`src/rtl/config_frame_sequencer_if.sv`:
```
// Config word stream from the bitstream bridge; valid/ready handshake, transfer on s_valid & s_ready.
// Combinational pass-through bundle: no latency, the master holds data while ready is low.
interface config_frame_sequencer_if;
  logic [31:0] s_data;
  logic        s_valid;
  logic        s_ready;

  modport master (output s_data, output s_valid, input s_ready);
  modport slave  (input s_data, input s_valid, output s_ready);
endinterface

```
`src/rtl/config_frame_sequencer.sv`:
```
// Parses SYNC + per-frame commands, gathers NUM_ROWS words, then pulses one FrameStrobe bit (edge after last word).
// Latency: last word at edge N -> strobe cycle N+1 -> s_ready back in N+3; s_ready low only in STROBE/HOLD.
module config_frame_sequencer #(
  parameter int          NUM_ROWS       = 8,
  parameter int          NUM_COLUMNS    = 8,
  parameter int          FRAMES_PER_COL = 20,
  parameter logic [31:0] SYNC_WORD      = 32'hFAB0_FAB1
) (
  input  logic                                  CLK,
  input  logic                                  reset,
  config_frame_sequencer_if.slave               s,
  output logic [32*NUM_ROWS-1:0]                FrameData,
  output logic [NUM_COLUMNS*FRAMES_PER_COL-1:0] FrameStrobe,
  output logic                                  busy,
  output logic                                  done,
  output logic                                  err
);

  localparam int STRB_W = NUM_COLUMNS * FRAMES_PER_COL;
  localparam int IDX_W  = (STRB_W > 1) ? $clog2(STRB_W) : 1;
  localparam int CNT_W  = (NUM_ROWS > 1) ? $clog2(NUM_ROWS) : 1;
  localparam logic [7:0] OP_WRITE = 8'h01;
  localparam logic [7:0] OP_END   = 8'h02;
  localparam logic [CNT_W-1:0] LAST_ROW = CNT_W'(NUM_ROWS - 1);

  typedef enum logic [2:0] {IDLE, CMD, DATA, STROBE, HOLD} state_t;

  state_t           state;
  logic [CNT_W-1:0] word_cnt;
  logic [IDX_W-1:0] tgt_idx;
  logic             discard;

  logic        accept;
  logic [7:0]  opcode;
  logic [7:0]  col;
  logic [15:0] frame;
  logic        in_range;

  assign accept   = s.s_valid & s.s_ready;
  assign opcode   = s.s_data[31:24];
  assign col      = s.s_data[23:16];
  assign frame    = s.s_data[15:0];
  assign in_range = (int'(col) < NUM_COLUMNS) && (int'(frame) < FRAMES_PER_COL);

  always_ff @(posedge CLK or posedge reset) begin
    if (reset) begin
      state       <= IDLE;
      FrameData   <= '0;
      FrameStrobe <= '0;
      s.s_ready   <= 1'b1;
      busy        <= 1'b0;
      done        <= 1'b0;
      err         <= 1'b0;
      word_cnt    <= '0;
      tgt_idx     <= '0;
      discard     <= 1'b0;
    end else begin
      done <= 1'b0;
      case (state)
        IDLE: begin
          if (accept && s.s_data == SYNC_WORD) begin
            state <= CMD;
            busy  <= 1'b1;
            err   <= 1'b0;
          end
        end
        CMD: begin
          if (accept) begin
            case (opcode)
              OP_WRITE: begin
                // Out-of-range targets still consume their data words so the stream stays aligned.
                state   <= DATA;
                discard <= !in_range;
                tgt_idx <= IDX_W'(int'(col) * FRAMES_PER_COL + int'(frame));
                if (!in_range) err <= 1'b1;
              end
              OP_END: begin
                state <= IDLE;
                busy  <= 1'b0;
                done  <= 1'b1;
              end
              default: begin
                state <= IDLE;
                busy  <= 1'b0;
                err   <= 1'b1;
              end
            endcase
          end
        end
        DATA: begin
          if (accept) begin
            FrameData[32*word_cnt +: 32] <= s.s_data;
            if (word_cnt == LAST_ROW) begin
              word_cnt <= '0;
              if (discard) begin
                state <= CMD;
              end else begin
                state                <= STROBE;
                s.s_ready            <= 1'b0;
                FrameStrobe[tgt_idx] <= 1'b1;
              end
            end else begin
              word_cnt <= word_cnt + CNT_W'(1);
            end
          end
        end
        STROBE: begin
          state       <= HOLD;
          FrameStrobe <= '0;
        end
        HOLD: begin
          // FrameData stays put one more cycle after the strobe falls for latch hold time.
          state     <= CMD;
          s.s_ready <= 1'b1;
        end
        default: begin
          state       <= IDLE;
          FrameStrobe <= '0;
          s.s_ready   <= 1'b1;
          busy        <= 1'b0;
        end
      endcase
    end
  end

endmodule

```
`src/flat_wrapper.sv`:
```
// flat-port wrapper written by rule: the top's interface ports become plain ports
module config_frame_sequencer_flat 
#(
  parameter int          NUM_ROWS       = 8,
  parameter int          NUM_COLUMNS    = 8,
  parameter int          FRAMES_PER_COL = 20,
  parameter logic [31:0] SYNC_WORD      = 32'hFAB0_FAB1
)
  (CLK, reset, FrameData, FrameStrobe, busy, done, err, s_s_data, s_s_valid, s_s_ready);
  config_frame_sequencer_if s_i ();
  input  logic CLK;
  input  logic reset;
  output logic [32*NUM_ROWS-1:0] FrameData;
  output logic [NUM_COLUMNS*FRAMES_PER_COL-1:0] FrameStrobe;
  output logic busy;
  output logic done;
  output logic err;
  input wire logic [$bits(s_i.s_data)-1:0] s_s_data;
  input wire logic [$bits(s_i.s_valid)-1:0] s_s_valid;
  output wire logic [$bits(s_i.s_ready)-1:0] s_s_ready;
  assign s_i.s_data = s_s_data;
  assign s_i.s_valid = s_s_valid;
  assign s_s_ready = s_i.s_ready;
  config_frame_sequencer #(.NUM_ROWS(NUM_ROWS), .NUM_COLUMNS(NUM_COLUMNS), .FRAMES_PER_COL(FRAMES_PER_COL), .SYNC_WORD(SYNC_WORD)) u_core (.CLK(CLK), .reset(reset), .s(s_i), .FrameData(FrameData), .FrameStrobe(FrameStrobe), .busy(busy), .done(done), .err(err));
endmodule
```
`config.mk`:
```
export PLATFORM = ihp-sg13g2
export DESIGN_NAME = config_frame_sequencer_flat
export DESIGN_NICKNAME = d
export VERILOG_FILES = /design/src/rtl/config_frame_sequencer_if.sv /design/src/rtl/config_frame_sequencer.sv /design/src/flat_wrapper.sv
export SDC_FILE = /design/constraint.sdc
export NUM_CORES = 1
export LEC_CHECK = 0
export BUFFER_PORTS_ARGS = -buffer_cell sg13g2_buf_4
export CAP_MARGIN = 20
export CORE_MARGIN = 24
export CORE_UTILIZATION = 35
export CTS_CLUSTER_SIZE = 4
export DETAILED_ROUTE_END_ITERATION = 12
export SYNTH_ARGS = -nofsm -noshare
export SYNTH_HDL_FRONTEND = slang
export SYNTH_SLANG_ARGS = --single-unit
```
`constraint.sdc`:
```
create_clock -name CLK -period 14.06 [get_ports CLK]
set_clock_uncertainty 0.05 [all_clocks]
set_input_delay 2.812 -clock CLK [delete_from_list [all_inputs] [get_ports CLK]]
set_output_delay 2.812 -clock CLK [all_outputs]
set_load 0.01 [all_outputs]
```
==> qor.csv, run 1 <==
stage,metric,value,unit
synth,yosysWarnings,1,
worst_setup_path,r2r-start,u_core.state[1],
placement,place_congestion,0.654,
timing,finalSetupViolations,0,
timing,fmax,209,MHz
worst_setup_path,path_max_fanout,8,
cts,cts_buffer_depth,3,
synth,synth-main-ff-cell,dfrbpq_1,
min_path,min_to,u_core.FrameData[16],
grt,grt-ovfl-total,0,
cts,cts_made_buffers,126,
timing,whs,233,ps
worst_setup_path,startpoint,reset,
timing,layout_setup_ws,9280,ps
grt,grt_pass1_vias,14000,
drt,vias,12500,
cts,htreeDepth,4,
cts,clockRootBuffer,buf_16,
min_path,holdPathStages,2,
timing,fin_setup_tns,0,ps
status,violations,max-fanout violations,
grt,grt_pass1_wl,129000,um
drt,first_pass_iters,5,
min_path,min_path_type,reg -> reg,
timing,period_share,34.0,%
worst_setup_path,reg2reg_setup_slack,11920,ps
placement,dp_hpwl,74700,um
drt,route.final.wire_length,93000,um
cts,cts_resized,0,
final_layout,nets,2089,
floorplanning,die_width,353,um
final_layout,drive_gt1_share,29.2,%
final_layout,antenna_cells,0,
drt,wl_per_cell,45.2,um
cts,cts_tree,built,
drt,ant_nets,0,
cts,cts_sinks,435,
synth,syn_inst,1397,
cts,cts-hold-fix-buffers,0,
worst_setup_path,end_kind,async pin,
worst_setup_path,reg2reg_depth,8,
timing,period_minus_slack,4780,ps
final_layout,fill_cells,4876,
timing,report.final.slew_viol_count,0,
cts,post-cts-setup-buffers,0,
synth,syn-cell-area,0.0326,sq mm
worst_setup_path,crit_arrival,4900,ps
drt,drc_errors,0,
synth,synth_nets,1432,
worst_setup_path,cp-start-kind,input pin,
power,power_density,80.6,mW/mm^2
placement,numPortBuffers,454,
final_layout,fin_util,48.4,%
grt,grt_usage,9.58,%
timing,drv_fanout,1,
power,peakVddDrop,940,uV
power,p_leak,3440,nW
floorplanning,io_pins,455,
timing,hold_violations,0,
synth,synth_cell_types,37,
floorplanning,dieArea,0.125,sq mm
floorplanning,taps,0,
drt,drtIter0Drc,481,
timing,worst_pin_slew,643,ps
min_path,hold_path_startpoint,u_core.FrameData[16],
synth,ys_seq_elements,435,
grt,grt_max_degree,17,
timing,rsz0062_at_grt,false,
grt,antenna_found_initial,0,
cts,clkLatencyLatePin,340,ps
timing,maxSlewHeadroom,74.3,%
final_layout,syn2layout_area_growth,36.9,%
floorplanning,core,0.0923,sq mm
run,cap_viol_max_count,0,
floorplanning,die_h,353,um
worst_setup_path,timing_worst_setup_path_type,in -> async,
synth,yosysSeqAreaShare,65.3,%
worst_setup_path,cp.required,14170,ps
floorplanning,placementRows,80,
worst_setup_path,r2r_end,u_core.FrameData[104],
cts,clk_pin_slew,20,ps
floorplanning,initial_core_util,35.4,%
placement,dp_slack,8880,ps
drt,via_per_inst,6.10,
status,status,"complete, but fails checks",
synth,synth_area_per_cell,23.4,sq um
Yosys cell counts (15+ instances only):
cell type / n / area (sq um)
dfrbpq_1: 435 / 21300
mux2_1: 227 / 4120
nor2_1: 182 / 1320
a21oi_1: 166 / 1510
nand2_1: 46 / 334
o21ai_1: 40 / 363
buf_8: 39 / 920
buf_1: 38 / 276
buf_4: 29 / 421
and2_1: 24 / 218
buf_2: 24 / 218
inv_1: 15 / 81.6
nor2b_1: 15 / 136
stage by stage:
| stage | total power, mW | cell area, sq um | cells |
|---|---|---|---|
| final | 3.60 | 44700 | 2056 |
| after global routing | 3.67 | 44700 | 2056 |
| after CTS | 3.61 | 44700 | 2056 |
| after detailed placement | 1.80 | 38800 | 1926 |
| after global placement | 1.79 | 38800 | 1926 |
| after floorplan | 1.80 | 32600 | 1397 |
state kept, by name, summed over array words and instances, names as in the netlist:
| register | cells |
|---|---|
| u_core.tgt_idx | 8 |
| u_core.err | 1 |
| u_core.discard | 1 |
| u_core.word_cnt | 3 |
| u_core.done | 1 |
| u_core.busy | 1 |
| u_core.state | 3 |
| u_core.s.s_ready | 1 |
| u_core.FrameStrobe | 160 |
| u_core.FrameData | 256 |
cell type report:
cell class	instances	area [sq um]	area share [%]
Clock buffer	129	5850	13.1
Inverter	18	103	0.231
Multi-Input combinational cell	812	9340	20.9
Clock inverter	1	5.44	0.0122
Sequential cell	435	21300	47.7
Timing Repair Buffer	661	8090	18.1
cells in the final DEF, fill, tap and decap left out, drive strengths merged, types with 14 or more instances in the layout:
cell type,count
o21ai,40
and2,24
mux2,233
buf,790
nor2b,16
xnor2,14
a21oi,166
nor2,183
nand3,14
nand2,48
inv,19
nor3,15
dfrbpq,435
how the worst max path moves through the flow:
stage	slack, ps	cells after the start	end
6_report	9280	10	u_core.FrameData[218]
3_3_place_gp	9010	10	u_core.FrameData[218]
5_1_grt	9100	10	u_core.FrameData[218]
2_1_floorplan	3680	1	u_core.FrameData[0]
4_1_cts	9240	10	u_core.FrameData[218]
3_5_place_dp	8880	10	u_core.FrameData[90]
report_power, final:
group	internal (mW)	total, mW	switching (mW)
clock network	1.32	1.82	0.492
logic	0.0284	0.0835	0.0548
registers	1.69	1.70	0.00849
total	3.05	3.60	0.555
metal layers:
| layer | wire length (um) | track usage, % |
|---|---|---|
| Metal2 | 36300 | 17.1 |
| Metal3 | 55900 | 20.6 |
| Metal4 | 796 | 0.0803 |
| Metal5 | 13 | 0 |
critical path, stage by stage:
cell and delay [ps]:
buf_4 60, inv_1 140, buf_1 230, buf_1 250, buf_1 260, buf_1 240
buf_1 230, buf_1 220, buf_1 200, buf_1 240
cell families (layout without fill, tap and decap cells):
family	count (synthesis)	in the layout	synth area share, %
muxes	233	233	13.0
AOI/OAI and AO/OA	222	222	6.38
and+or+nand+nor	342	342	8.57
xor gates and xnor gates	15	15	0.667
buffers and inverters	150	809	6.12
DFF	435	435	65.3
Power figures use the tool's default switching activity.
==> run 2, diff against run 1 <==
==> constraint.sdc (replaced) <==
create_clock -name CLK -period 4.9 [get_ports CLK]
set_clock_uncertainty 0.05 [all_clocks]
set_input_delay 0.98 -clock CLK [delete_from_list [all_inputs] [get_ports CLK]]
set_output_delay 0.98 -clock CLK [all_outputs]
set_load 0.01 [all_outputs]
==> qor.csv, run 2 (synthesized netlist as in run 1, its figures left out) <==
stage,metric,value,unit
grt,grt_usage,9.66,%
floorplanning,dieArea,0.125,sq mm
final_layout,reg.largest.list,"u_core.FrameData (256), u_core.FrameStrobe (160), u_core.tgt_idx (8)",
worst_setup_path,crit_path_top_delay_cell,buf_1,
worst_setup_path,r2r_end,u_core.FrameData[202],
drt,ant_nets,0,
floorplanning,core,0.0923,sq mm
drt,drc_errors,0,
drt,drtIter0Drc,549,
floorplanning,die_h,353,um
power,peakVddDrop,13000,uV
worst_setup_path,reg2reg_depth,8,
min_path,hold_path_startpoint,u_core.FrameStrobe[120],
cts,cts_made_buffers,126,
placement,numPortBuffers,454,
drt,first_pass_iters,5,
final_layout,final_common_cell,buf_4,
drt,vias,12700,
timing,period_minus_slack,2580,ps
floorplanning,die_width,353,um
worst_setup_path,crit_chain,buf_4 > nand2b_1 > nor2_2 > nand2_2 > nor3_2 > buf_1 > buf_1 > mux2_1,
min_path,holdPathStages,2,
power,p_int,8.74,mW
min_path,min_path_type,reg -> reg,
final_layout,top_register,u_core.FrameData,
final_layout,syn2layout_area_growth,36.9,%
timing,hold_violations,0,
worst_setup_path,path_delay_family,simple AND/OR/NAND/NOR gates,
power,switchingPower,1.61,mW
worst_setup_path,slowest_delay,350,ps
final_layout,design_area,0.0447,sq mm
final_layout,largest_reg_flops,256,
timing,drv_fanout,1,
cts,cts_sinks,435,
status,status,"complete, but fails checks",
worst_setup_path,path_max_fanout,8,
worst_setup_path,crit_arrival,2750,ps
placement,post_dp_cell_area,0.0388,sq mm
power,p_clk_share,50.5,%
floorplanning,taps,0,
grt,grt_pass1_wl,131000,um
cts,htreeDepth,4,
cts,cts_tree,built,
timing,worst_pin_slew,545,ps
cts,cts_resized,0,
timing,period_share,52.8,%
floorplanning,io_pins,455,
grt,grt-ovfl-total,0,
status,violations,max-fanout violations,
grt,antenna_found_initial,0,
cts,clockRootBuffer,buf_16,
final_layout,fill_cells,4915,
final_layout,fin_cells,2056,
worst_setup_path,reg2reg_setup_slack,2790,ps
timing,finalSetupViolations,0,
drt,via_per_inst,6.18,
grt,grt_pass1_vias,14200,
final_layout,drive_gt1_share,29.3,%
grt,grt_max_degree,17,
power,seq_power_share,47.1,%
worst_setup_path,cp-start-kind,input pin,
min_path,min_to,u_core.FrameStrobe[120],
placement,dp_cells,1926,
run,cap_viol_max_count,0,
timing,maxSlewHeadroom,78.2,%
power,p_leak,3430,nW
worst_setup_path,r2r-start,u_core.state[1],
cts,clk_pin_slew,20,ps
worst_setup_path,critical_path_buf_inv_count,3,
final_layout,final_cell_mix,"454 x buf_4, 435 x dfrbpq_1, 227 x mux2_1",
timing,fin_setup_tns,0,ps
drt,route.final.wire_length,94300,um
cts,cts_buffer_depth,3,
timing,fmax,387,MHz
cts,post-cts-setup-buffers,0,
placement,dp_hpwl,75500,um
power,swShare,15.5,%
floorplanning,placementRows,80,
worst_setup_path,cp.required,5070,ps
drt,wl_per_cell,45.9,um
power,comb_power_share,2.3,%
worst_setup_path,timing_worst_setup_path_type,in -> reg,
timing,report.final.slew_viol_count,0,
final_layout,nets,2089,
power,power_density,232,mW/mm^2
cts,clkLatencyLatePin,340,ps
floorplanning,initial_core_util,35.4,%
placement,place_congestion,0.641,
worst_setup_path,end_kind,flip-flop,
timing,rsz0062_at_grt,false,
final_layout,antenna_cells,0,
worst_setup_path,path_common_cell,buf_1,
cts,cts-hold-fix-buffers,0,
==> run 2: metal layers <==
layer   GRT usage (%)  routed length (um)  vias up
Metal4         0.0334                 658       20
Metal3           20.6               55700      136
Metal1              -                   -     6432
Metal5          0.292                 796        -
Metal2           17.1               37200     6127
==> run 2: worst min-delay path: stages, from the launching register on <==
cell	delay (ps)
dfrbpq_1	170
a21oi_1	40
nor2_1	30
==> run 2: layout make-up <==
type                       instances  area, sq um  share of cell area, %
inverter                          18          109                  0.244
timing repair buffer             661         8090                   18.1
multi-input combinational        812         9340                   20.9
clock buffer                     129         5850                   13.1
clock inverter                     1         5.44                 0.0122
sequential                       435        21300                   47.7
==> run 2: per-stage QoR <==
stage	hold WS [ps]	total power [mW]	setup slack [ps]	util, %
detailed placement	226	5.16	1990	42.1
global placement	225	5.15	2060	42.1
CTS	233	10.4	2370	48.4
global route	244	10.5	2230	48.4
floorplan	222	5.07	1790	-
finish	229	10.4	2320	48.4
==> run 2: worst max path at each step <==
stage,start,end,depth (start not counted)
6_report,s_s_valid,u_core.FrameData[202],8
3_5_place_dp,s_s_valid,u_core.FrameData[207],8
3_3_place_gp,s_s_valid,u_core.FrameData[202],8
4_1_cts,s_s_valid,u_core.FrameData[202],8
2_1_floorplan,reset,u_core.FrameData[0],1
5_1_grt,s_s_valid,u_core.FrameData[202],8
==> run 2: power groups by stage <==
stage / combinational (mW) / clock (mW) / sequential [mW]
after detailed placement: 0.243 / 0 / 4.91
after floorplan: 0.148 / 0 / 4.92
after global placement: 0.239 / 0 / 4.91
final: 0.243 / 5.23 / 4.88
after global routing: 0.265 / 5.40 / 4.88
after CTS: 0.244 / 5.24 / 4.88
==> run 3, diff against run 2 <==
==> constraint.sdc (replaced) <==
create_clock -name CLK -period 2.3 [get_ports CLK]
set_clock_uncertainty 0.05 [all_clocks]
set_input_delay 0.46 -clock CLK [delete_from_list [all_inputs] [get_ports CLK]]
set_output_delay 0.46 -clock CLK [all_outputs]
set_load 0.01 [all_outputs]
==> qor.csv, run 3 (synthesized netlist as in run 1, its figures left out) <==
stage,metric,value,unit
status,violations,max-fanout violations,
cts,clk_pin_slew,20,ps
timing,worst_pin_slew,595,ps
worst_setup_path,reg2reg_depth,7,
cts,clkLatencyLatePin,340,ps
min_path,holdPathStages,2,
cts,cts_resized,0,
final_layout,top_register,u_core.FrameData,
worst_setup_path,timing_worst_setup_path_type,reg -> reg,
final_layout,fill_cells,4919,
floorplanning,dieArea,0.125,sq mm
power,totalPowerFinal,22.1,mW
cts,cts_made_buffers,126,
grt,grt_pass1_vias,14400,
cts,cts_tree,built,
cts,cts_buffer_depth,3,
placement,dp_slack,293,ps
final_layout,syn2layout_area_growth,37.9,%
timing,fmax,552,MHz
timing,layout_setup_ws,489,ps
min_path,min_path_type,reg -> reg,
worst_setup_path,r2r_end,u_core.FrameStrobe[94],
worst_setup_path,reg2reg_setup_slack,490,ps
final_layout,largest_reg_flops,256,
drt,via_per_inst,6.15,
timing,period_minus_slack,1810,ps
grt,grt_pass1_wl,131000,um
final_layout,reg.largest.list,"u_core.FrameData (256), u_core.FrameStrobe (160), u_core.tgt_idx (8)",
timing,finalSetupViolations,0,
cts,clockRootBuffer,buf_16,
run,cap_viol_max_count,0,
grt,antenna_found_initial,0,
floorplanning,core,0.0923,sq mm
timing,drv_fanout,1,
drt,vias,12800,
worst_setup_path,cp-start-kind,flip-flop,
floorplanning,die_width,353,um
power,peakVddDrop,9080,uV
grt,grt_usage,9.66,%
placement,place_congestion,0.637,
worst_setup_path,crit_arrival,1970,ps
timing,period_share,78.8,%
timing,maxSlewHeadroom,76.3,%
floorplanning,die_h,353,um
drt,wl_metal3,55700,um
floorplanning,placementRows,80,
drt,drtIter0Drc,473,
final_layout,antenna_cells,0,
placement,numPortBuffers,454,
timing,report.final.slew_viol_count,0,
final_layout,drive_gt1_share,30.5,%
cts,cts-hold-fix-buffers,0,
cts,post-cts-setup-buffers,0,
drt,wl_metal4,653,um
grt,grt-ovfl-total,0,
min_path,hold_path_startpoint,u_core.FrameStrobe[119],
drt,drc_errors,0,
floorplanning,taps,0,
final_layout,multi_input_area,0.00934,sq mm
min_path,min_to,u_core.FrameStrobe[119],
final_layout,nets,2114,
floorplanning,io_pins,455,
final_layout,seq_area,0.0213,sq mm
final_layout,final_common_cell,buf_4,
grt,grt_max_degree,17,
cts,cts_sinks,435,
drt,ant_nets,0,
power,power_density,490,mW/mm^2
worst_setup_path,end_kind,flip-flop,
worst_setup_path,path_max_fanout,8,
power,p_leak,3410,nW
status,status,"complete, but fails checks",
timing,fin_setup_tns,0,ps
cts,htreeDepth,4,
drt,drt-metal2-wl,36600,um
floorplanning,initial_core_util,35.4,%
placement,dp_hpwl,75000,um
drt,first_pass_iters,4,
drt,wl_per_cell,45.0,um
final_layout,final_cell_mix,"460 x buf_4, 435 x dfrbpq_1, 227 x mux2_1",
timing,rsz0062_at_grt,false,
worst_setup_path,cp.required,2460,ps
drt,route.final.wire_length,93700,um
worst_setup_path,r2r-start,u_core.word_cnt[1],
timing,hold_violations,0,
==> run 3: changes by cell type in the layout (fill, tap and decap cells not counted), sizes merged <==
cell / delta
buf: +25
==> run 3: how the worst max path moves through the flow <==
stage                  startpoint                endpoint  slack [ps]  depth (start not counted)
2_1_floorplan               reset     u_core.FrameData[0]         630                          1
3_3_place_gp            s_s_valid    u_core.FrameData[40]         340                          8
6_report       u_core.word_cnt[1]  u_core.FrameStrobe[94]         490                          7
4_1_cts           u_core.state[1]   u_core.FrameData[194]         450                          8
5_1_grt        u_core.word_cnt[0]  u_core.FrameStrobe[25]         330                          7
3_5_place_dp            s_s_valid    u_core.FrameData[34]         290                          8
==> run 3: cell type report <==
| type | instances | share of cell area (%) |
|---|---|---|
| flip-flops and latches | 435 | 47.4 |
| multi-input cells | 812 | 20.7 |
| repair buffers | 686 | 18.6 |
| clock buffers | 129 | 13.0 |
| inverters | 18 | 0.258 |
| clock inverters | 1 | 0.0121 |
==> run 3: layer usage <==
metal | share of wire, % | GRT usage [%]
Metal4 | 0.70 | 0.164
Metal2 | 39 | 17.0
Metal5 | 0.67 | 0.197
Metal3 | 60 | 20.8
==> run 3: power by group <==
group | switching, mW | internal [mW] | total, mW
Sequential | 0.0489 | 10.4 | 10.4
Combinational | 0.333 | 0.180 | 0.513
Clock | 3.03 | 8.10 | 11.1
==> run 3: metrics by stage <==
stage               std cells  hold WS (ps)  utilization [%]  instance area (sq um)
finish                   2081           231             48.7                  45000
global route             2081           249             48.7                  45000
CTS                      2081           234             48.7                  45000
detailed placement       1951           228             42.4                  39100
global placement         1951           226             42.4                  39100
floorplan                1397           222                -                  32700
==> run 3: critical path, cell delays in order (launching register included) <==
cell and delay [ps]:
dfrbpq_1 270, nand3_1 210, or3_1 260, a221oi_1 270, and2_1 160, buf_1 250, a21oi_1 120, nor2_1 80
